[src/rtl/conbus_rr_pkg.sv]
// Shared types, default slot map and sizing helper for the round-robin
// Wishbone shared-bus interconnect.
package conbus_rr_pkg;

  typedef enum logic [2:0] {
    CTI_CLASSIC = 3'b000,
    CTI_INCR    = 3'b010,
    CTI_END     = 3'b111
  } cti_e;

  localparam int          DEF_NS       = 6;
  localparam int          DEF_S_ADDR_W = 3;
  // Slot 0 in the LSBs: BRAM 000, 001, SRAM 010, 100, 101, 110
  localparam logic [17:0] DEF_S_ADDR   = {3'b110, 3'b101, 3'b100, 3'b010, 3'b001, 3'b000};
  localparam logic [5:0]  DEF_S_EN     = 6'b111111;

  // Index width that never collapses to zero bits
  function automatic int idx_w(input int n);
    return (n > 1) ? $clog2(n) : 1;
  endfunction

endpackage

[src/rtl/conbus_rr_arb.sv]
// Registered round-robin arbiter: one-hot grant held until the owner
// releases, then one idle cycle before the next search.
module conbus_rr_arb
  import conbus_rr_pkg::*;
#(
  parameter int NM = 6
) (
  input  logic                   sys_clk,
  input  logic                   sys_rst_n,
  input  logic [NM-1:0]          req,
  input  logic                   rel,
  output logic [NM-1:0]          grant,
  output logic [idx_w(NM)-1:0]   grant_idx,
  output logic                   busy
);

  localparam int MW = idx_w(NM);

  logic [MW-1:0] idx_r;
  logic [MW-1:0] pick_s;
  logic [MW-1:0] cand_s;
  logic [NM-1:0] grant_r;
  logic          busy_r;
  logic          found_s;

  // Rotating-priority search starting one past the last owner
  always_comb begin
    pick_s  = idx_r;
    found_s = 1'b0;
    cand_s  = idx_r;
    for (int i = 1; i <= NM; i++) begin
      cand_s = MW'((int'(idx_r) + i) % NM);
      if (!found_s && req[cand_s]) begin
        found_s = 1'b1;
        pick_s  = cand_s;
      end else begin
        pick_s  = pick_s;
      end
    end
  end

  // Grant register: drop on release, latch a new owner only from idle
  always_ff @(posedge sys_clk) begin
    if (!sys_rst_n) begin
      busy_r  <= 1'b0;
      idx_r   <= MW'(NM - 1);
      grant_r <= '0;
    end else if (busy_r) begin
      if (rel) begin
        busy_r  <= 1'b0;
        grant_r <= '0;
      end
    end else if (found_s) begin
      busy_r  <= 1'b1;
      idx_r   <= pick_s;
      grant_r <= {{(NM-1){1'b0}}, 1'b1} << pick_s;
    end
  end

  assign grant     = grant_r;
  assign grant_idx = idx_r;
  assign busy      = busy_r;

endmodule

[src/rtl/conbus_rr.sv]
// Parametrised Wishbone shared-bus interconnect with registered round-robin
// arbitration, address decode, unmapped-slot error responder and watchdog.
module conbus_rr
  import conbus_rr_pkg::*;
#(
  parameter int                     NM       = 6,
  parameter int                     NS       = DEF_NS,
  parameter int                     ADR_W    = 32,
  parameter int                     DAT_W    = 32,
  parameter int                     S_ADDR_W = DEF_S_ADDR_W,
  parameter logic [NS*S_ADDR_W-1:0] S_ADDR   = DEF_S_ADDR,
  parameter logic [NS-1:0]          S_EN     = DEF_S_EN,
  parameter int                     TIMEOUT  = 255
) (
  input  logic                      sys_clk,
  input  logic                      sys_rst_n,
  input  logic [NM*ADR_W-1:0]       m_adr_i,
  input  logic [NM*DAT_W-1:0]       m_dat_i,
  input  logic [NM*(DAT_W/8)-1:0]   m_sel_i,
  input  logic [NM*3-1:0]           m_cti_i,
  input  logic [NM-1:0]             m_we_i,
  input  logic [NM-1:0]             m_cyc_i,
  input  logic [NM-1:0]             m_stb_i,
  output logic [DAT_W-1:0]          m_dat_o,
  output logic [NM-1:0]             m_ack_o,
  output logic [NM-1:0]             m_err_o,
  output logic [ADR_W-1:0]          s_adr_o,
  output logic [DAT_W-1:0]          s_dat_o,
  output logic [DAT_W/8-1:0]        s_sel_o,
  output logic [2:0]                s_cti_o,
  output logic                      s_we_o,
  output logic [NS-1:0]             s_cyc_o,
  output logic [NS-1:0]             s_stb_o,
  input  logic [NS*DAT_W-1:0]       s_dat_i,
  input  logic [NS-1:0]             s_ack_i,
  input  logic [NS-1:0]             s_err_i,
  output logic [NM-1:0]             grant_o
);

  localparam int SEL_W = DAT_W / 8;
  localparam int MW    = idx_w(NM);
  localparam int WD_W  = idx_w(TIMEOUT + 1) + 1;
  localparam logic [WD_W-1:0] WD_ONE  = {{(WD_W-1){1'b0}}, 1'b1};
  localparam logic [WD_W-1:0] WD_LAST = WD_W'(TIMEOUT - 1);

  logic             busy_s;
  logic [NM-1:0]    grant_s;
  logic [MW-1:0]    gidx_s;
  logic [ADR_W-1:0] g_adr_s;
  logic [DAT_W-1:0] g_dat_s;
  logic [SEL_W-1:0] g_sel_s;
  logic [2:0]       g_cti_s;
  logic             g_we_s;
  logic             g_cyc_s;
  logic             g_stb_s;
  logic [NS-1:0]    hit_s;
  logic             any_hit_s;
  logic [DAT_W-1:0] hit_dat_s;
  logic             hit_ack_s;
  logic             hit_err_s;
  logic             wd_fire_s;
  logic             ack_s;
  logic             err_s;
  logic             ue_r;
  logic             ue_gap_r;
  logic [WD_W-1:0]  wd_cnt_r;

  conbus_rr_arb #(
    .NM (NM)
  ) u_arb (
    .sys_clk   (sys_clk),
    .sys_rst_n (sys_rst_n),
    .req       (m_cyc_i),
    .rel       (~g_cyc_s),
    .grant     (grant_s),
    .grant_idx (gidx_s),
    .busy      (busy_s)
  );

  // Granted-master field mux (AND-OR over the registered index)
  always_comb begin
    g_adr_s = '0;
    g_dat_s = '0;
    g_sel_s = '0;
    g_cti_s = 3'b000;
    g_we_s  = 1'b0;
    g_cyc_s = 1'b0;
    g_stb_s = 1'b0;
    for (int i = 0; i < NM; i++) begin
      g_adr_s = g_adr_s | (m_adr_i[i*ADR_W +: ADR_W] & {ADR_W{gidx_s == MW'(i)}});
      g_dat_s = g_dat_s | (m_dat_i[i*DAT_W +: DAT_W] & {DAT_W{gidx_s == MW'(i)}});
      g_sel_s = g_sel_s | (m_sel_i[i*SEL_W +: SEL_W] & {SEL_W{gidx_s == MW'(i)}});
      g_cti_s = g_cti_s | (m_cti_i[i*3 +: 3] & {3{gidx_s == MW'(i)}});
      g_we_s  = g_we_s  | (m_we_i[i]  & (gidx_s == MW'(i)));
      g_cyc_s = g_cyc_s | (m_cyc_i[i] & (gidx_s == MW'(i)));
      g_stb_s = g_stb_s | (m_stb_i[i] & (gidx_s == MW'(i)));
    end
  end

  // Lowest-index populated slot whose prefix matches the granted address
  always_comb begin
    hit_s     = '0;
    any_hit_s = 1'b0;
    for (int k = 0; k < NS; k++) begin
      if (!any_hit_s && S_EN[k] &&
          (g_adr_s[ADR_W-1 -: S_ADDR_W] == S_ADDR[k*S_ADDR_W +: S_ADDR_W])) begin
        any_hit_s = 1'b1;
        hit_s[k]  = 1'b1;
      end else begin
        any_hit_s = any_hit_s;
      end
    end
  end

  // Return-path mux from the selected slot
  always_comb begin
    hit_dat_s = '0;
    hit_ack_s = 1'b0;
    hit_err_s = 1'b0;
    for (int k = 0; k < NS; k++) begin
      hit_dat_s = hit_dat_s | (s_dat_i[k*DAT_W +: DAT_W] & {DAT_W{hit_s[k]}});
      hit_ack_s = hit_ack_s | (s_ack_i[k] & hit_s[k]);
      hit_err_s = hit_err_s | (s_err_i[k] & hit_s[k]);
    end
  end

  // Timeout only fires on a strobe the slave is not answering this cycle
  assign wd_fire_s = (TIMEOUT != 0) && busy_s && g_stb_s && !ue_r &&
                     !hit_ack_s && !hit_err_s && (wd_cnt_r == WD_LAST);
  assign err_s     = busy_s & (ue_r | wd_fire_s | (g_stb_s & hit_err_s));
  assign ack_s     = busy_s & g_stb_s & hit_ack_s & ~hit_err_s & ~wd_fire_s;

  assign s_cyc_o = hit_s & {NS{busy_s & g_cyc_s & ~wd_fire_s}};
  assign s_stb_o = hit_s & {NS{busy_s & g_stb_s & ~wd_fire_s}};
  assign s_adr_o = g_adr_s;
  assign s_dat_o = g_dat_s;
  assign s_sel_o = g_sel_s;
  assign s_cti_o = g_cti_s;
  assign s_we_o  = g_we_s;
  assign m_dat_o = hit_dat_s;
  assign m_ack_o = grant_s & {NM{ack_s}};
  assign m_err_o = grant_s & {NM{err_s}};
  assign grant_o = grant_s;

  // Unmapped-slot responder: one-cycle error, then a mandatory quiet cycle
  always_ff @(posedge sys_clk) begin
    if (!sys_rst_n) begin
      ue_r     <= 1'b0;
      ue_gap_r <= 1'b0;
    end else begin
      ue_r     <= busy_s & g_stb_s & ~any_hit_s & ~ue_r & ~ue_gap_r;
      ue_gap_r <= ue_r;
    end
  end

  // Per-transaction watchdog on an unanswered strobe
  always_ff @(posedge sys_clk) begin
    if (!sys_rst_n) begin
      wd_cnt_r <= '0;
    end else if ((TIMEOUT == 0) || !busy_s || !g_stb_s || ack_s || err_s) begin
      wd_cnt_r <= '0;
    end else begin
      wd_cnt_r <= wd_cnt_r + WD_ONE;
    end
  end

endmodule

[config.mk]
export PLATFORM = asap7
export DESIGN_NAME = conbus_rr
export DESIGN_NICKNAME = d
export VERILOG_FILES = /design/src/rtl/conbus_rr_pkg.sv /design/src/rtl/conbus_rr_arb.sv /design/src/rtl/conbus_rr.sv
export SDC_FILE = /design/constraint.sdc
export NUM_CORES = 1
export LEC_CHECK = 0
export ABC_CLOCK_PERIOD_IN_PS = 492
export BUFFER_PORTS_ARGS = -buffer_cell BUFx2_ASAP7_75t_R
export CAP_MARGIN = 10
export CORE_AREA = 1 1 26.2 26.4
export CORNER = TC
export CTS_CLUSTER_DIAMETER = 30
export DETAILED_ROUTE_END_ITERATION = 8
export DIE_AREA = 0 0 27.2 27.4
export MAX_ROUTING_LAYER = M5
export SYNTH_ARGS = -nofsm -noshare
export SYNTH_HDL_FRONTEND = slang
export SYNTH_SLANG_ARGS = --single-unit
[constraint.sdc]
# times in ps, capacitances in fF
create_clock -name sys_clk -period 492 [get_ports sys_clk]
set_input_delay 49.2 -clock sys_clk [delete_from_list [all_inputs] [get_ports sys_clk]]
set_output_delay 49.2 -clock sys_clk [all_outputs]
set_load 2 [all_outputs]
[asap7_excerpts/config.mk]
# Excerpt of asap7/config.mk
# The design's config.mk overrides what is set with ?=.
export DONT_USE_CELLS          = *x1p*_ASAP7* *xp*_ASAP7*
export DONT_USE_CELLS          += SDF* ICG*
export MIN_ROUTING_LAYER       ?= M2
export MIN_CLK_ROUTING_LAYER   ?= M4
export MAX_ROUTING_LAYER       ?= M7
[asap7_excerpts/tech.lef]
# Excerpt of asap7/lef/asap7_tech_1x_201209.lef
LAYER M1
  TYPE ROUTING ;
  DIRECTION VERTICAL ;
  PITCH 0.036 ;
  WIDTH 0.018 ;
END M1
LAYER M2
  TYPE ROUTING ;
  DIRECTION HORIZONTAL ;
  WIDTH 0.018 ;
  PITCH 0.045 0.036 ;
END M2
LAYER M3
  TYPE ROUTING ;
  DIRECTION VERTICAL ;
  PITCH 0.036 ;
  WIDTH 0.018 ;
END M3
LAYER M4
  TYPE ROUTING ;
  DIRECTION HORIZONTAL ;
  PITCH 0.048 ;
  WIDTH 0.024 ;
END M4
LAYER M5
  TYPE ROUTING ;
  DIRECTION VERTICAL ;
  PITCH 0.048 ;
  WIDTH 0.024 ;
END M5
LAYER M6
  TYPE ROUTING ;
  DIRECTION HORIZONTAL ;
  PITCH 0.064 ;
  WIDTH 0.032 ;
END M6
LAYER M7
  TYPE ROUTING ;
  DIRECTION VERTICAL ;
  PITCH 0.064 ;
  WIDTH 0.032 ;
  TYPE ROUTING ;
  DIRECTION VERTICAL ;
END M7
# Excerpt of asap7/lef/asap7sc7p5t_28_R_1x_220121a.lef
SITE asap7sc7p5t
  CLASS CORE ;
  SIZE 0.054 BY 0.270 ;
END asap7sc7p5t
[asap7_excerpts/setRC.tcl]
# Excerpt of asap7/setRC.tcl
# kohm/um and fF/um, for estimates until the routed wires are extracted.
set_layer_rc -layer M2 -resistance 4.62311E-02 -capacitance 1.84542E-01
set_layer_rc -layer M3 -resistance 3.63251E-02 -capacitance 1.53955E-01
set_layer_rc -layer M4 -resistance 2.03083E-02 -capacitance 1.89434E-01
set_layer_rc -layer M5 -resistance 1.93005E-02 -capacitance 1.71593E-01
set_layer_rc -layer M6 -resistance 1.18619E-02 -capacitance 1.76146E-01
set_layer_rc -layer M7 -resistance 1.25311E-02 -capacitance 1.47030E-01
set_wire_rc -signal -resistance 3.23151E-02 -capacitance 1.73323E-01
set_wire_rc -clock -resistance 5.13971E-02 -capacitance 1.44549E-01
[asap7_excerpts/cells.lib]
/* Excerpt of the cell library that the flow read, with its values unchanged. Cells: for some kinds
   of gate, the type with the most total area after synthesis of run 1. Some cells of the worst
   setup path after synthesis of run 1 are included. Some of that path's arcs have their delay
   table, with only the index points near the path's slews and loads. Of an arc's conditions, only
   those that set its delay on the path are kept. The other tables are samples, cut to their first
   index points. All files have the units and conditions of the first. Other cells, attributes and
   tables are omitted. */
/* asap7/lib/NLDM/asap7sc7p5t_AO_RVT_TT_nldm_211120.lib.gz */
library (asap7sc7p5t_AO_RVT_TT_nldm_211120) {
  delay_model : table_lookup;
  capacitive_load_unit (1,ff);
  leakage_power_unit : "1pW";
  time_unit : "1ps";
  voltage_unit : "1V";
  input_threshold_pct_fall : 50;
  input_threshold_pct_rise : 50;
  nom_temperature : 25;
  nom_voltage : 0.7;
  output_threshold_pct_fall : 50;
  output_threshold_pct_rise : 50;
  slew_lower_threshold_pct_fall : 10;
  slew_lower_threshold_pct_rise : 10;
  slew_upper_threshold_pct_fall : 90;
  slew_upper_threshold_pct_rise : 90;
  operating_conditions (PVT_0P7V_25C) {
    process : 1;
    temperature : 25;
    voltage : 0.7;
  }
  lu_table_template (delay_template_7x7_x1) {
    variable_1 : input_net_transition;
    variable_2 : total_output_net_capacitance;
  }
  power_lut_template (power_template_7x7_x1) {
    variable_1 : input_transition_time;
    variable_2 : total_output_net_capacitance;
  }
  cell (AO221x1_ASAP7_75t_R) {
    area : 0.1458;
    leakage_power () {
      value : 116.07;
    }
    pin (Y) {
      direction : output;
      function : "(A1 * A2) + (B1 * B2) + (C)";
      max_capacitance : 46.08;
      internal_power () {
        related_pin : "C";
        when : "(!A1 * !A2 * !B1 * !B2)";
        rise_power (power_template_7x7_x1) {
          index_1 ("5, 10, 20");
          index_2 ("0.72, 1.44, 2.88");
          values ( \
            "0.0990244, 0.103006, 0.106744", \
            "0.0966452, 0.100456, 0.104457", \
            "0.0920174, 0.094723, 0.0977786" \
          );
        }
      }
    }
    pin (A1) {
      direction : input;
      capacitance : 0.47191;
    }
    pin (A2) {
      direction : input;
      capacitance : 0.437606;
    }
    pin (B1) {
      direction : input;
      capacitance : 0.517836;
    }
    pin (B2) {
      direction : input;
      capacitance : 0.484954;
    }
    pin (C) {
      direction : input;
      capacitance : 0.481658;
    }
  }
  cell (AO32x1_ASAP7_75t_R) {
    area : 0.11664;
    pin (Y) {
      direction : output;
      function : "(A1 * A2 * A3) + (B1 * B2)";
      max_capacitance : 46.08;
      timing () {
        related_pin : "B1";
        timing_sense : positive_unate;
        timing_type : combinational;
        when : "(A1 * A2 * !A3 * B2)";
        cell_fall (delay_template_7x7_x1) {
          index_1 ("10, 20");
          index_2 ("0.72, 1.44");
          values ( \
            "29.5465, 33.0748", \
            "32.463, 35.9005" \
          );
        }
      }
    }
    pin (A1) {
      direction : input;
      capacitance : 0.502399;
    }
    pin (A2) {
      direction : input;
      capacitance : 0.416872;
    }
    pin (A3) {
      direction : input;
      capacitance : 0.465327;
    }
    pin (B1) {
      direction : input;
      capacitance : 0.443051;
    }
    pin (B2) {
      direction : input;
      capacitance : 0.401133;
    }
  }
}
/* asap7/lib/NLDM/asap7sc7p5t_INVBUF_RVT_TT_nldm_220122.lib.gz */
library (asap7sc7p5t_INVBUF_RVT_TT_nldm_211120) {
  lu_table_template (delay_template_7x7_x1) {
    variable_1 : input_net_transition;
    variable_2 : total_output_net_capacitance;
  }
  cell (BUFx2_ASAP7_75t_R) {
    area : 0.0729;
    leakage_power () {
      value : 136.426;
    }
    pin (Y) {
      direction : output;
      function : "A";
      max_capacitance : 92.16;
    }
    pin (A) {
      direction : input;
      capacitance : 0.534279;
    }
  }
  cell (BUFx6f_ASAP7_75t_R) {
    area : 0.1458;
    pin (Y) {
      direction : output;
      function : "A";
      max_capacitance : 184.32;
      timing () {
        related_pin : "A";
        timing_sense : positive_unate;
        timing_type : combinational;
        cell_fall (delay_template_7x7_x1) {
          index_1 ("5, 10, 20, 40");
          index_2 ("2.88, 5.76, 11.52, 23.04, 46.08");
          values ( \
            "15.8558, 18.1043, 21.8641, 28.5753, 41.4033", \
            "17.6858, 19.9362, 23.7036, 30.4251, 43.2495", \
            "21.2604, 23.4789, 27.2467, 33.9522, 46.7578", \
            "27.2737, 29.6023, 33.501, 40.2615, 53.0502" \
          );
        }
      }
    }
    pin (A) {
      direction : input;
      capacitance : 1.20287;
    }
  }
  cell (INVx1_ASAP7_75t_R) {
    area : 0.04374;
    pin (Y) {
      direction : output;
      function : "!A";
      max_capacitance : 46.08;
      timing () {
        related_pin : "A";
        timing_sense : negative_unate;
        timing_type : combinational;
        cell_fall (delay_template_7x7_x1) {
          index_1 ("40, 80");
          index_2 ("0.72, 1.44, 2.88");
          values ( \
            "13.269, 17.8226, 24.5832", \
            "17.3575, 23.7179, 33.1966" \
          );
        }
      }
    }
    pin (A) {
      direction : input;
      capacitance : 0.619928;
    }
  }
}
/* asap7/lib/NLDM/asap7sc7p5t_SEQ_RVT_TT_nldm_220123.lib */
library (asap7sc7p5t_SEQ_RVT_TT_nldm_220123) {
  lu_table_template (delay_template_7x7) {
    variable_1 : input_net_transition;
    variable_2 : total_output_net_capacitance;
  }
  power_lut_template (passive_power_template_7x1) {
    variable_1 : input_transition_time;
  }
  cell (DFFHQNx1_ASAP7_75t_R) {
    area : 0.2916;
    leakage_power () {
      value : 229.737;
    }
    pin (QN) {
      direction : output;
      function : "IQN";
      max_capacitance : 46.08;
      timing () {
        related_pin : "CLK";
        timing_sense : non_unate;
        timing_type : rising_edge;
        cell_rise (delay_template_7x7) {
          index_1 ("5, 10");
          index_2 ("1.44, 2.88, 5.76");
          values ( \
            "51.7585, 59.6949, 73.0025", \
            "53.4897, 61.4278, 74.7336" \
          );
        }
      }
    }
    pin (CLK) {
      direction : input;
      capacitance : 0.474736;
      internal_power () {
        when : "(!D * !QN)";
        fall_power (passive_power_template_7x1) {
          index_1 ("5, 10, 20");
          values ( \
            "0.573837, 0.570405, 0.564506" \
          );
        }
      }
    }
    pin (D) {
      direction : input;
      capacitance : 0.558822;
    }
    ff (IQN,IQNN) {
      clocked_on : "CLK";
      next_state : "!D";
    }
  }
}
/* asap7/lib/NLDM/asap7sc7p5t_SIMPLE_RVT_TT_nldm_211120.lib.gz */
library (asap7sc7p5t_SIMPLE_RVT_TT_nldm_211120) {
  lu_table_template (delay_template_7x7_x1) {
    variable_1 : input_net_transition;
    variable_2 : total_output_net_capacitance;
  }
  cell (AND2x2_ASAP7_75t_R) {
    area : 0.08748;
    leakage_power () {
      value : 149.786;
    }
    pin (Y) {
      direction : output;
      function : "(A * B)";
      max_capacitance : 92.16;
    }
    pin (A) {
      direction : input;
      capacitance : 0.483326;
    }
    pin (B) {
      direction : input;
      capacitance : 0.526322;
    }
  }
  cell (NOR2x2_ASAP7_75t_R) {
    area : 0.1458;
    pin (Y) {
      direction : output;
      function : "(!A * !B)";
      max_capacitance : 92.16;
      timing () {
        related_pin : "B";
        timing_sense : negative_unate;
        timing_type : combinational;
        cell_rise (delay_template_7x7_x1) {
          index_1 ("10, 20");
          index_2 ("1.44, 2.88, 5.76");
          values ( \
            "9.89096, 12.8734, 18.6496", \
            "12.4282, 16.01, 21.7877" \
          );
        }
      }
    }
    pin (A) {
      direction : input;
      capacitance : 1.93079;
    }
    pin (B) {
      direction : input;
      capacitance : 2.05083;
    }
  }
  cell (OR3x1_ASAP7_75t_R) {
    area : 0.08748;
    pin (Y) {
      direction : output;
      function : "(A) + (B) + (C)";
      max_capacitance : 46.08;
      timing () {
        related_pin : "C";
        timing_sense : positive_unate;
        timing_type : combinational;
        cell_fall (delay_template_7x7_x1) {
          index_1 ("20, 40, 80");
          index_2 ("0.72, 1.44");
          values ( \
            "31.1625, 34.7543", \
            "34.8504, 38.4776", \
            "40.131, 43.9123" \
          );
        }
      }
    }
    pin (A) {
      direction : input;
      capacitance : 0.591509;
    }
    pin (B) {
      direction : input;
      capacitance : 0.553062;
    }
    pin (C) {
      direction : input;
      capacitance : 0.553348;
    }
  }
}
* Cells and area after synthesis of run 1, for the excerpt's cell types
** Instances and area
- AO221x1 :: count 200, total area 29.160 um^2
- AO32x1 :: count 90, total area 10.498 um^2
- DFFHQNx1 :: count 21, total area 6.124 um^2
- BUFx2 :: count 78, total area 5.686 um^2
- AND2x2 :: count 39, total area 3.412 um^2
- NOR2x2 :: count 8, total area 1.166 um^2
- INVx1 :: count 26, total area 1.137 um^2
- OR3x1 :: count 13, total area 1.137 um^2
- BUFx6f :: count 6, total area 0.875 um^2
- types not in the excerpt (36) :: count 229, total area 25.646 um^2
- total :: count 710, total area 84.841 um^2

* Slew, load and delay along the worst setup path after synthesis of run 1
OpenSTA, ideal clock, no wires.
** Launch
- Path kind :: reg2out
- Launch clock arrival :: 0.0 ps
** Arc by arc
- DFFHQNx1 :: arc CLK to QN, transitions rise to rise, input slew 0.0 ps, fanout 6, load 4.74 fF, cell delay 66.6 ps, output arrival 66.6 ps
- INVx1 :: arc A to Y, transitions rise to fall, input slew 52.4 ps, fanout 5, load 2.62 fF, cell delay 25.9 ps, output arrival 92.4 ps
- AND2x2 :: arc A to Y, transitions fall to fall, input slew 29.1 ps, fanout 2, load 1.72 fF, cell delay 29.1 ps, output arrival 121.5 ps
- BUFx6f :: arc A to Y, transitions fall to fall, input slew 11.3 ps, fanout 10, load 5.43 fF, cell delay 20.1 ps, output arrival 141.6 ps
- AO32x1 :: arc B1 to Y, transitions fall to fall, input slew 10.9 ps, fanout 1, load 1.13 fF, cell delay 31.8 ps, output arrival 173.5 ps
- AOI21x1 :: arc B to Y, transitions fall to rise, input slew 14.6 ps, fanout 5, load 3.38 fF, cell delay 23.8 ps, output arrival 197.3 ps
- INVx2 :: arc A to Y, transitions rise to fall, input slew 36.4 ps, fanout 6, load 3.92 fF, cell delay 18.9 ps, output arrival 216.2 ps
- AO221x1 :: arc C to Y, transitions fall to fall, input slew 21.1 ps, fanout 1, load 0.90 fF, cell delay 34.2 ps, output arrival 250.4 ps
- AO211x2 :: arc A1 to Y, transitions fall to fall, input slew 13.6 ps, fanout 6, load 3.80 fF, cell delay 31.0 ps, output arrival 281.4 ps
- AO21x2 :: arc B to Y, transitions fall to fall, input slew 18.5 ps, fanout 10, load 4.99 fF, cell delay 36.5 ps, output arrival 317.9 ps
- OR3x1 :: arc C to Y, transitions fall to fall, input slew 22.9 ps, fanout 1, load 1.20 fF, cell delay 34.1 ps, output arrival 352.0 ps
- BUFx6f :: arc A to Y, transitions fall to fall, input slew 15.5 ps, fanout 6, load 12.26 fF, cell delay 26.1 ps, output arrival 378.1 ps
- NOR2x2 :: arc B to Y, transitions fall to rise, input slew 18.6 ps, fanout 1, load 2.00 fF, cell delay 13.4 ps, output arrival 391.5 ps
** At the end point
- Arrival time :: 391.5 ps
- Required time :: 442.8 ps
- Path slack :: 51.3 ps

==> flow_summary_export.csv, run 1 <==
group,metric,value,unit
setup_path,cpPeakStageDelay,74,ps
setup_path,slowest_stage,"DFFHQNx2",
synth,seq_area_frac_synth,7.22,%
cts,worstSkewPairLatency,45,ps
synth,syn_area_per_cell,0.119,sq um
synth,ys_warn_count,1,
sta,worst_slew_pin_slew,222,ps
sta,finalCriticalPeriod,515,ps
layout,nFillCells,2757,
global_routing,grt_pass1_vias,12700,
layout,synthToLayoutAreaGrowth,82.1,%
drt,wirelength,6990,microns
drt,wire_per_inst,4.06,microns
drt,drc_errors,0,
global_routing,track_usage,13.3,%
sta,finalSetupViolations,51,
cts,cts_buffer_depth,2,
drt,drt_iter0_markers,822,
drt,vias,14000,
setup_path,critPathTopFamily,"compound AO/OA/AOI/OAI gates",
synth,synth_nets,1360,
synth,synthFlopType,"DFFHQNx1",
synth,post_synth_instance_area,84.8,sq um
drt,vias_per_cell,8.15,
placed_design,port_buffers,783,
layout,fin_cells,1724,
cts,cts_tree,"built",
setup_path,path_max_fanout,63,
sta,fmax,1940,MHz
setup_path,worst_ep_required_time,443,ps
die,die_height,27.4,microns
cts,root_buffer,"BUFx8",
sta,max_slew_margin,30.6,%
die,die_w,27.2,microns
synth,synth_cells,710,
die,ios,784,
pwr,total_power,0.00190,W
placed_design,place.gp.congestion,0.719,
sta,clock_skew,2.03,ps
layout,drive_gt1_share,67.3,%
die,coreArea,632,sq um
job,drv_cap,0,
sta,rsz0062_at_grt,"yes",
layout,diodes,0,
sta,hold_slack,43.6,ps
cts,ctsHoldBuffers,0,
setup_path,start_kind,"flop",
placed_design,placed_cells,1678,
pwr,ir_drop,5.12,mV
setup_path,worstSetupEndpointType,"output pin",
sta,slew_viol_final,0,
synth,synth_seq_cells,21,
die,dieArea,745,sq um
cts,cts.sinks,21,
global_routing,grt_overflow,0,
sta,setup_ws,-22.7,ps
sta,tns,-537,ps
setup_path,path_cells,"BUFx12f > BUFx6f > BUFx6f > AND3x4 > BUFx12f > AO32x1 > AO221x1 > AO221x1 > BUFx3",
sta,finalHoldViolations,0,
cts,numCtsBuffers,3,
layout,final_nets,2142,
setup_path,worstSetupPathType,"reg -> out",
cts,path_clk_slew,16,ps
pwr,p_per_area,12300,nW/um^2
min_path,hold_class,"in -> reg",
setup_path,arrival,466,ps
placed_design,hpwl,5920,microns
die,rows,93,
setup_path,path_buf_inv,5,
drt,drtAntennaViolNets,0,
synth,ys_types,45,
sta,period_share,105,%
pwr,p_leak,137,nW
placed_design,dp_slack,5.85,ps
drt,firstDrtPassIters,5,
global_routing,grt_start_max_net_pins,64,
run_status,failed_checks,"setup timing",
cts,htree_num_levels,1,
synth,synthArstFlopShare,0,%
run_status,outcome,"finished, violations left",
die,start_util,13.4,%
global_routing,grt_pass1_wl,9050,microns
==> cell usage after synthesis, types with 2 or more instances <==
master      n  area share [%]
AO221x1   200              34
AO32x1     90              12
BUFx2      78             6.7
AND2x2     39             4.0
INVx1      26             1.3
AO21x1     21             2.2
DFFHQNx1   21             7.2
OA211x2    20             2.7
AND3x1     18             1.9
NAND2x1    18             1.9
NOR2x1     18             1.9
OA21x2     17             2.0
AO22x1     13             2.0
OR3x1      13             1.3
OR2x2      12             1.2
AND4x1     11             1.3
OAI21x1    11             1.5
NOR2x2      8             1.4
BUFx3       7            0.72
OR4x1       7            0.84
AND5x1      6            0.82
AOI22x1     6             1.0
BUFx6f      6             1.0
XOR2x2      5            0.95
AOI21x1     4            0.55
NOR3x1      4            0.76
AO222x2     3            0.62
INVx2       3            0.21
OA31x2      3            0.77
AND3x2      2            0.24
AO211x2     2            0.55
AO31x2      2            0.55
OR5x1       2            0.27
XNOR2x1     2            0.41
XNOR2x2     2            0.38
==> through the flow <==
stage | cell area [sq um] | util (%)
2_1_floorplan | 84.8 | -
3_3_place_gp | 146 | 23.1
3_5_place_dp | 146 | 23.1
4_1_cts | 151 | 23.9
5_1_grt | 154 | 24.4
6_report | 154 | 24.4
==> cell usage in the layout, fill, tap and decap left out, types with 19 or more instances in the layout <==
cell,netlist,final
BUFx3,7,73
AND2x2,39,28
AO221x1,200,199
INVx1,26,24
AO32x1,90,90
OA211x2,20,20
BUFx6f,6,30
DFFHQNx1,21,19
BUFx2,78,753
AO21x1,21,21
==> logic make-up after synthesis <==
logic type / share of synthesized area (%)
compound gates: 62.3
simple gates: 18.6
buf+inv: 10.1
flops: 7.22
xor+xnor: 1.74
==> state kept, by name, summed over array words and instances (netlist names) <==
signal / cells
ue_gap_r: 1
wd_cnt_r: 9
ue_r: 1
u_arb.grant_idx: 3
u_arb.grant: 6
u_arb.busy: 1
==> worst register-to-register path, stage delays in order (launching register included) <==
cell and delay (ps):
DFFHQNx1 71, BUFx6f 31, BUFx6f 20, BUFx12f 18
BUFx3 23, XNOR2x2 39, OA21x2 30, AND4x1 24
OR3x1 36, OR5x1 53, OA211x2 47, XNOR2x1 30
AND2x2 26, OAI21x1 13
==> final timing paths <==
path                      startpoint                 end  slack (ps)  cells past startpoint
setup / recovery  u_arb.grant_idx[0]         s_dat_o[15]         -23                      9
hold / removal             sys_rst_n  u_arb.grant_idx[0]          44                      2
setup reg to reg  u_arb.grant_idx[1]  u_arb.grant_idx[0]          19                     13
hold reg to reg             ue_gap_r                ue_r          65                      2
==> metal layers <==
metal	up-vias	track usage, %	wire, microns
M7	-	-	0
M6	0	-	0
M5	0	4.41	524
M4	444	5.96	1300
M3	1885	18.8	2980
M2	7008	21.1	2190
M1	4708	-	-
==> area by class of cell <==
class	instances	area (sq um)	share of cell area, %
Sequential cell	21	6.15	3.98
Timing Repair Buffer	868	68.2	44.2
Tap cell	233	6.79	4.40
Multi-Input combinational cell	568	71.2	46.1
Clock buffer	4	0.598	0.387
Inverter	30	1.56	1.01
==> what timing repair did <==
action,in CTS,in global routing
cloned,2,3
setup buffers,23,14
pin swaps,19,29
setup endpoints to repair,56,97
gates resized for setup,47,56
==> report_power, final <==
group	internal (W)	switching [W]	leakage (nW)
sequential	0.0000701	0.0000194	4.74
clock	0.0000228	0.0000167	0.784
combinational	0.000875	0.000895	132
total	0.000967	0.000931	137
(Power assumes the default switching activity.)
==> inputs of run 2 (changes only) <==
--- a/config.mk
+++ b/config.mk
@@ -12,3 +12,2 @@
 export CORNER = TC
-export CTS_CLUSTER_DIAMETER = 30
 export DETAILED_ROUTE_END_ITERATION = 8
==> constraint.sdc (replaced) <==
# times in ps, capacitances in fF
create_clock -name sys_clk -period 492 [get_ports sys_clk]
set_input_delay 98.4 -clock sys_clk [delete_from_list [all_inputs] [get_ports sys_clk]]
set_output_delay 98.4 -clock sys_clk [all_outputs]
set_load 2 [all_outputs]
==> run 2 against run 1 <==
Against the previous run:
- the flow still finishes with violations (setup timing)
- cell area increased by 2.1%
- clock-buffer cell count is the same
- wire length shrank 1.6%
- core utilization is 0.51 points higher
- clock power barely moved
- sequential power shrank 3.9%
- die area stayed put
==> flow_summary_export.csv, run 2 (synthesis gave the netlist of run 1 again) <==
group,metric,value,unit
drt,wl_m2,1990,microns
layout,diodes,0,
placed_design,hpwl,6010,microns
setup_path,slowest_stage,"DFFHQNx3",
die,dieArea,745,sq um
pwr,p_comb_share,93.7,%
pwr,seqPwrFrac,4.3,%
run_status,failed_checks,"setup timing",
layout,nFillCells,2801,
global_routing,grt_pass1_vias,13000,
drt,m4_length,1250,microns
sta,max_slew_margin,24.6,%
sta,tns,-3514,ps
sta,finalHoldViolations,0,
job,drv_cap,0,
placed_design,port_buffers,783,
sta,fmax,1800,MHz
setup_path,cpPeakStageDelay,83,ps
layout,final_cell_mix,"BUFx2 (722), AO221x1 (200), BUFx3 (127), AO32x1 (90), BUFx6f (34)",
drt,drc_errors,0,
layout,regArea,6.15,sq um
drt,vias_per_cell,7.98,
cts,numCtsBuffers,3,
layout,final_common_cell,"BUFx2",
die,rows,93,
placed_design,placed_cells,1714,
setup_path,path_buf_inv,3,
cts,cts.sinks,21,
drt,drtAntennaViolNets,0,
drt,wirelength,6880,microns
drt,firstDrtPassIters,5,
drt,drt_iter0_markers,743,
drt,wl_m3,2900,microns
placed_design,place.gp.congestion,0.785,
setup_path,path_max_fanout,5,
die,die_height,27.4,microns
sta,setup_ws,-63.7,ps
global_routing,grt_overflow,0,
setup_path,arrival,457,ps
die,start_util,13.4,%
setup_path,worstSetupEndpointType,"output pin",
cts,ctsHoldBuffers,0,
die,coreArea,632,sq um
sta,slew_viol_final,0,
cts,root_buffer,"BUFx8",
sta,finalSetupViolations,108,
setup_path,worst_ep_required_time,394,ps
global_routing,grt_pass1_wl,9150,microns
cts,cts_tree,"built",
layout,largest_reg_flops,9,
setup_path,path_cells,"BUFx6f > AND3x2 > AO222x2 > OA211x2 > AO221x1 > AO211x2 > AO21x2 > OR3x1 > BUFx3 > NOR2x2 > BUFx6f",
die,die_w,27.2,microns
global_routing,track_usage,13.4,%
sta,period_share,113,%
setup_path,path_common_cell,"BUFx6f",
setup_path,critPathTopFamily,"compound AO/OA/AOI/OAI gates",
pwr,ir_drop,4.41,mV
setup_path,worstSetupPathType,"reg -> out",
layout,synthToLayoutAreaGrowth,85.9,%
sta,rsz0062_at_grt,"yes",
cts,worstSkewPairLatency,46,ps
drt,wire_per_inst,3.93,microns
layout,fin_cells,1753,
layout,regMostFlops,"wd_cnt_r",
pwr,switchingPower,0.000938,W
layout,final_nets,2171,
run_status,outcome,"finished, violations left",
sta,finalCriticalPeriod,556,ps
min_path,hold_class,"reg -> reg",
global_routing,grt_start_max_net_pins,84,
pwr,clkPwrFrac,2.0,%
cts,htree_num_levels,1,
drt,vias,14000,
pwr,p_leak,144,nW
placed_design,dp_slack,-51.7,ps
die,ios,784,
pwr,swShare,47.4,%
sta,clock_skew,2.77,ps
layout,multiInputGateArea,71.1,sq um
layout,final_util,25.0,%
cts,path_clk_slew,17,ps
pwr,power.internal,0.00104,W
layout,drive_gt1_share,68.0,%
sta,hold_slack,66.4,ps
setup_path,start_kind,"flop",
cts,cts_buffer_depth,2,
sta,worst_slew_pin_slew,241,ps
pwr,p_per_area,12600,nW/um^2
-- run 2: final timing paths --
check        cells past startpoint                 end               start  slack [ps]
min                              2                ue_r            ue_gap_r          66
max reg2reg                     11  u_arb.grant_idx[0]  u_arb.grant_idx[0]          10
max                             11          m_ack_o[5]  u_arb.grant_idx[0]         -64
min reg2reg                      2                ue_r            ue_gap_r          66
-- run 2: through the flow --
| step | power, W | area, sq um |
|---|---|---|
| after CTS | 0.00193 | 155 |
| after floorplan | 0.00118 | 84.9 |
| after global routing | 0.00206 | 158 |
| final | 0.00198 | 158 |
| after detailed placement | 0.00180 | 150 |
| after global placement | 0.00179 | 150 |
-- run 2: power by group through the flow --
stage	clock network (W)	logic (W)	registers, W
floorplan	0	0.00110	0.0000831
global placement	0	0.00170	0.0000890
detailed placement	0	0.00171	0.0000890
CTS	0.0000394	0.00181	0.0000855
global route	0.0000407	0.00193	0.0000866
finish	0.0000393	0.00186	0.0000860
-- run 2: layout make-up --
class / instances / area share, %
clock buffers: 4 / 0.379
inverters: 30 / 0.915
multi-input cells: 568 / 45.1
flip-flops and latches: 21 / 3.90
well taps: 233 / 4.31
repair buffers: 897 / 45.4
-- run 2: worst register-to-register path: stages, from the launching register on --
cell	delay [ps]
DFFHQNx3	76
BUFx3	35
BUFx12f	30
XNOR2x2	69
OA21x2	31
AND4x1	25
OR3x1	36
OR5x1	52
OA211x2	46
XNOR2x1	31
AND2x2	27
OAI21x1	12
-- run 2: layer usage --
metal / share of wire [%] / vias up / track usage [%]
M4: 18 / 496 / 5.81
M3: 42 / 1857 / 19.3
M6: 0 / 0 / -
M5: 11 / 0 / 6.05
M2: 29 / 6873 / 19.6
M7: 0 / - / -
M1: - / 4767 / -
-- run 2: timing repair --
item                       in CTS  in global routing
pin swaps                      20                 16
resized for setup              81                 43
setup endpoints to repair     100                112
cloned                          3                  5
setup buffers                  20                  7
==> inputs of run 3 (changes only) <==
- SETUP_SLACK_MARGIN: not set -> 10.0
- SLEW_MARGIN: not set -> 0
==> run 3 against run 2 <==
Against the previous run:
- the run still ends with setup timing unresolved
- clock skew is 0.24 ps lower
- sequential share of layout area hardly changed
- via count is 0.27% higher
- cell area is 0.11% higher
- global-route usage is 0.071 points higher
- clock power hardly changed
- fmax is 0.38% higher
- worst hold slack worse by 0.082 ps
- sequential power hardly changed
- wire length is 0.57% higher
- die area stayed put
- critical endpoint unchanged
==> flow_summary_export.csv, run 3 (synthesis gave the netlist of run 1 again) <==
group,metric,value,unit
run_status,outcome,"finished, violations left",
run_status,failed_checks,"setup timing",
die,die_w,27.2,microns
pwr,swShare,47.4,%
drt,drtAntennaViolNets,0,
cts,root_buffer,"BUFx8",
pwr,ir_drop,4.24,mV
cts,cts_tree,"built",
setup_path,start_kind,"flop",
layout,largest_reg_flops,9,
setup_path,worst_r2r_path_depth,13,
setup_path,worstSetupPathType,"reg -> out",
min_path,hold_class,"reg -> reg",
global_routing,grt_start_max_net_pins,84,
drt,wl_m3,2940,microns
pwr,power.internal,0.00104,W
drt,drc_errors,0,
pwr,p_comb_share,93.7,%
setup_path,worst_ep_required_time,394,ps
setup_path,arrival,455,ps
layout,final_common_cell,"BUFx2",
min_path,min_from,"ue_gap_r",
pwr,seqPwrFrac,4.3,%
sta,setup_ws,-61.7,ps
global_routing,grt_pass1_vias,13100,
setup_path,path_max_fanout,5,
drt,vias_per_cell,8.01,
drt,wire_per_inst,3.95,microns
setup_path,timing.rr.start,"u_arb.grant_idx[0]",
drt,vias,14000,
setup_path,regToRegEndpoint,"u_arb.grant_idx[0]",
layout,fin_area,158,sq um
drt,drt_iter0_markers,723,
cts,path_clk_slew,17,ps
cts,numCtsBuffers,3,
layout,regMostFlops,"wd_cnt_r",
global_routing,grt_overflow,0,
layout,final_util,25.0,%
layout,diodes,0,
min_path,min_path_cells,2,
sta,finalHoldViolations,0,
drt,firstDrtPassIters,5,
cts,worstSkewPairLatency,46,ps
sta,max_slew_margin,30.4,%
placed_design,port_buffers,783,
placed_design,hpwl,6010,microns
layout,drive_gt1_share,68.2,%
placed_design,place.gp.congestion,0.785,
drt,wl_m2,2030,microns
sta,rsz0062_at_grt,"yes",
job,drv_cap,0,
layout,synthToLayoutAreaGrowth,86.1,%
pwr,p_per_area,12600,nW/um^2
drt,wirelength,6920,microns
layout,final_cell_mix,"BUFx2 (728), AO221x1 (200), BUFx3 (120), AO32x1 (90), BUFx6f (33)",
sta,worst_slew_pin_slew,223,ps
sta,period_share,113,%
setup_path,worstSetupEndpointType,"output pin",
global_routing,grt_pass1_wl,9180,microns
sta,finalCriticalPeriod,554,ps
cts,ctsHoldBuffers,0,
drt,topRoutingLayerUsed,"M5",
pwr,switchingPower,0.000940,W
cts,cts.sinks,21,
die,die_height,27.4,microns
setup_path,reg2reg_slack,-14,ps
placed_design,dp_slack,-51.7,ps
min_path,hold_end,"ue_r",
placed_design,post_dp_cell_area,150,sq um
drt,m4_length,1220,microns
die,rows,93,
die,coreArea,632,sq um
die,start_util,13.4,%
pwr,clkPwrFrac,2.0,%
die,dieArea,745,sq um
layout,nFillCells,2804,
sta,fmax,1810,MHz
die,ios,784,
sta,clock_skew,2.53,ps
sta,slew_viol_final,0,
sta,finalSetupViolations,123,
pwr,p_leak,145,nW
cts,htree_num_levels,1,
global_routing,track_usage,13.4,%
layout,final_nets,2170,
cts,cts_buffer_depth,2,
## run 3: cell types whose count changed in the layout (fill, tap and decap cells not counted), sizes merged
cell / previous run / this run
BUF: 901 / 900
## run 3: cell type report
cell class                      instances  area, sq um  area share (%)
Timing Repair Buffer                  896         71.7            45.4
Clock buffer                            4        0.598           0.379
Tap cell                              233         6.79            4.30
Inverter                               30         1.44           0.914
Multi-Input combinational cell        568         71.2            45.1
Sequential cell                        21         6.15            3.90
## run 3: worst max-delay path by stage
stage,cells past startpoint,to,slack [ps],start
CTS,11,m_ack_o[5],-57,u_arb.grant_idx[0]
global placement,12,m_ack_o[5],-47,m_adr_i[30]
global route,13,m_ack_o[1],-68,u_arb.grant_idx[2]
detailed placement,12,m_ack_o[5],-52,m_adr_i[30]
finish,11,m_ack_o[5],-62,u_arb.grant_idx[0]
floorplan,10,m_ack_o[0],-2,m_adr_i[30]
## run 3: routing by layer
metal	vias to the layer above	global-route usage, %
M1	4763	-
M2	6926	19.6
M3	1843	19.4
M4	499	5.97
M5	0	5.99
M6	0	-
M7	-	-
## run 3: power groups by stage
stage / registers, W / clock network [W] / logic (W)
6_report: 0.0000859 / 0.0000393 / 0.00186
5_1_grt: 0.0000865 / 0.0000407 / 0.00193
4_1_cts: 0.0000855 / 0.0000394 / 0.00182
3_5_place_dp: 0.0000890 / 0 / 0.00171
3_3_place_gp: 0.0000890 / 0 / 0.00170
2_1_floorplan: 0.0000831 / 0 / 0.00110
## run 3: worst max-delay path, cell delays in order, from the launching register on
cell and delay [ps]:
DFFHQNx3 83, BUFx6f 27, AND3x2 20, AO222x2 48, OA211x2 38, AO221x1 34, AO211x2 31, AO21x2 29
OR3x1 38, BUFx3 30, NOR2x2 11, BUFx6f 18
## run 3: per-stage QoR
stage	hold slack (ps)	power [W]	TNS, ps	std cells
after global placement	65.1	0.00179	-1202	1714
after detailed placement	66.7	0.00180	-1465	1714
after CTS	67.0	0.00195	-2538	1748
final	66.3	0.00198	-4612	1752
after global routing	68.0	0.00206	-5034	1752
after floorplan	63.3	0.00118	-11.5	710
## run 3: repair_timing
item	CTS	global route
setup buffers	24	2
endpoints found under the setup margin	113	130
gates resized for setup	98	28
pin swaps	34	38
cloned	6	2
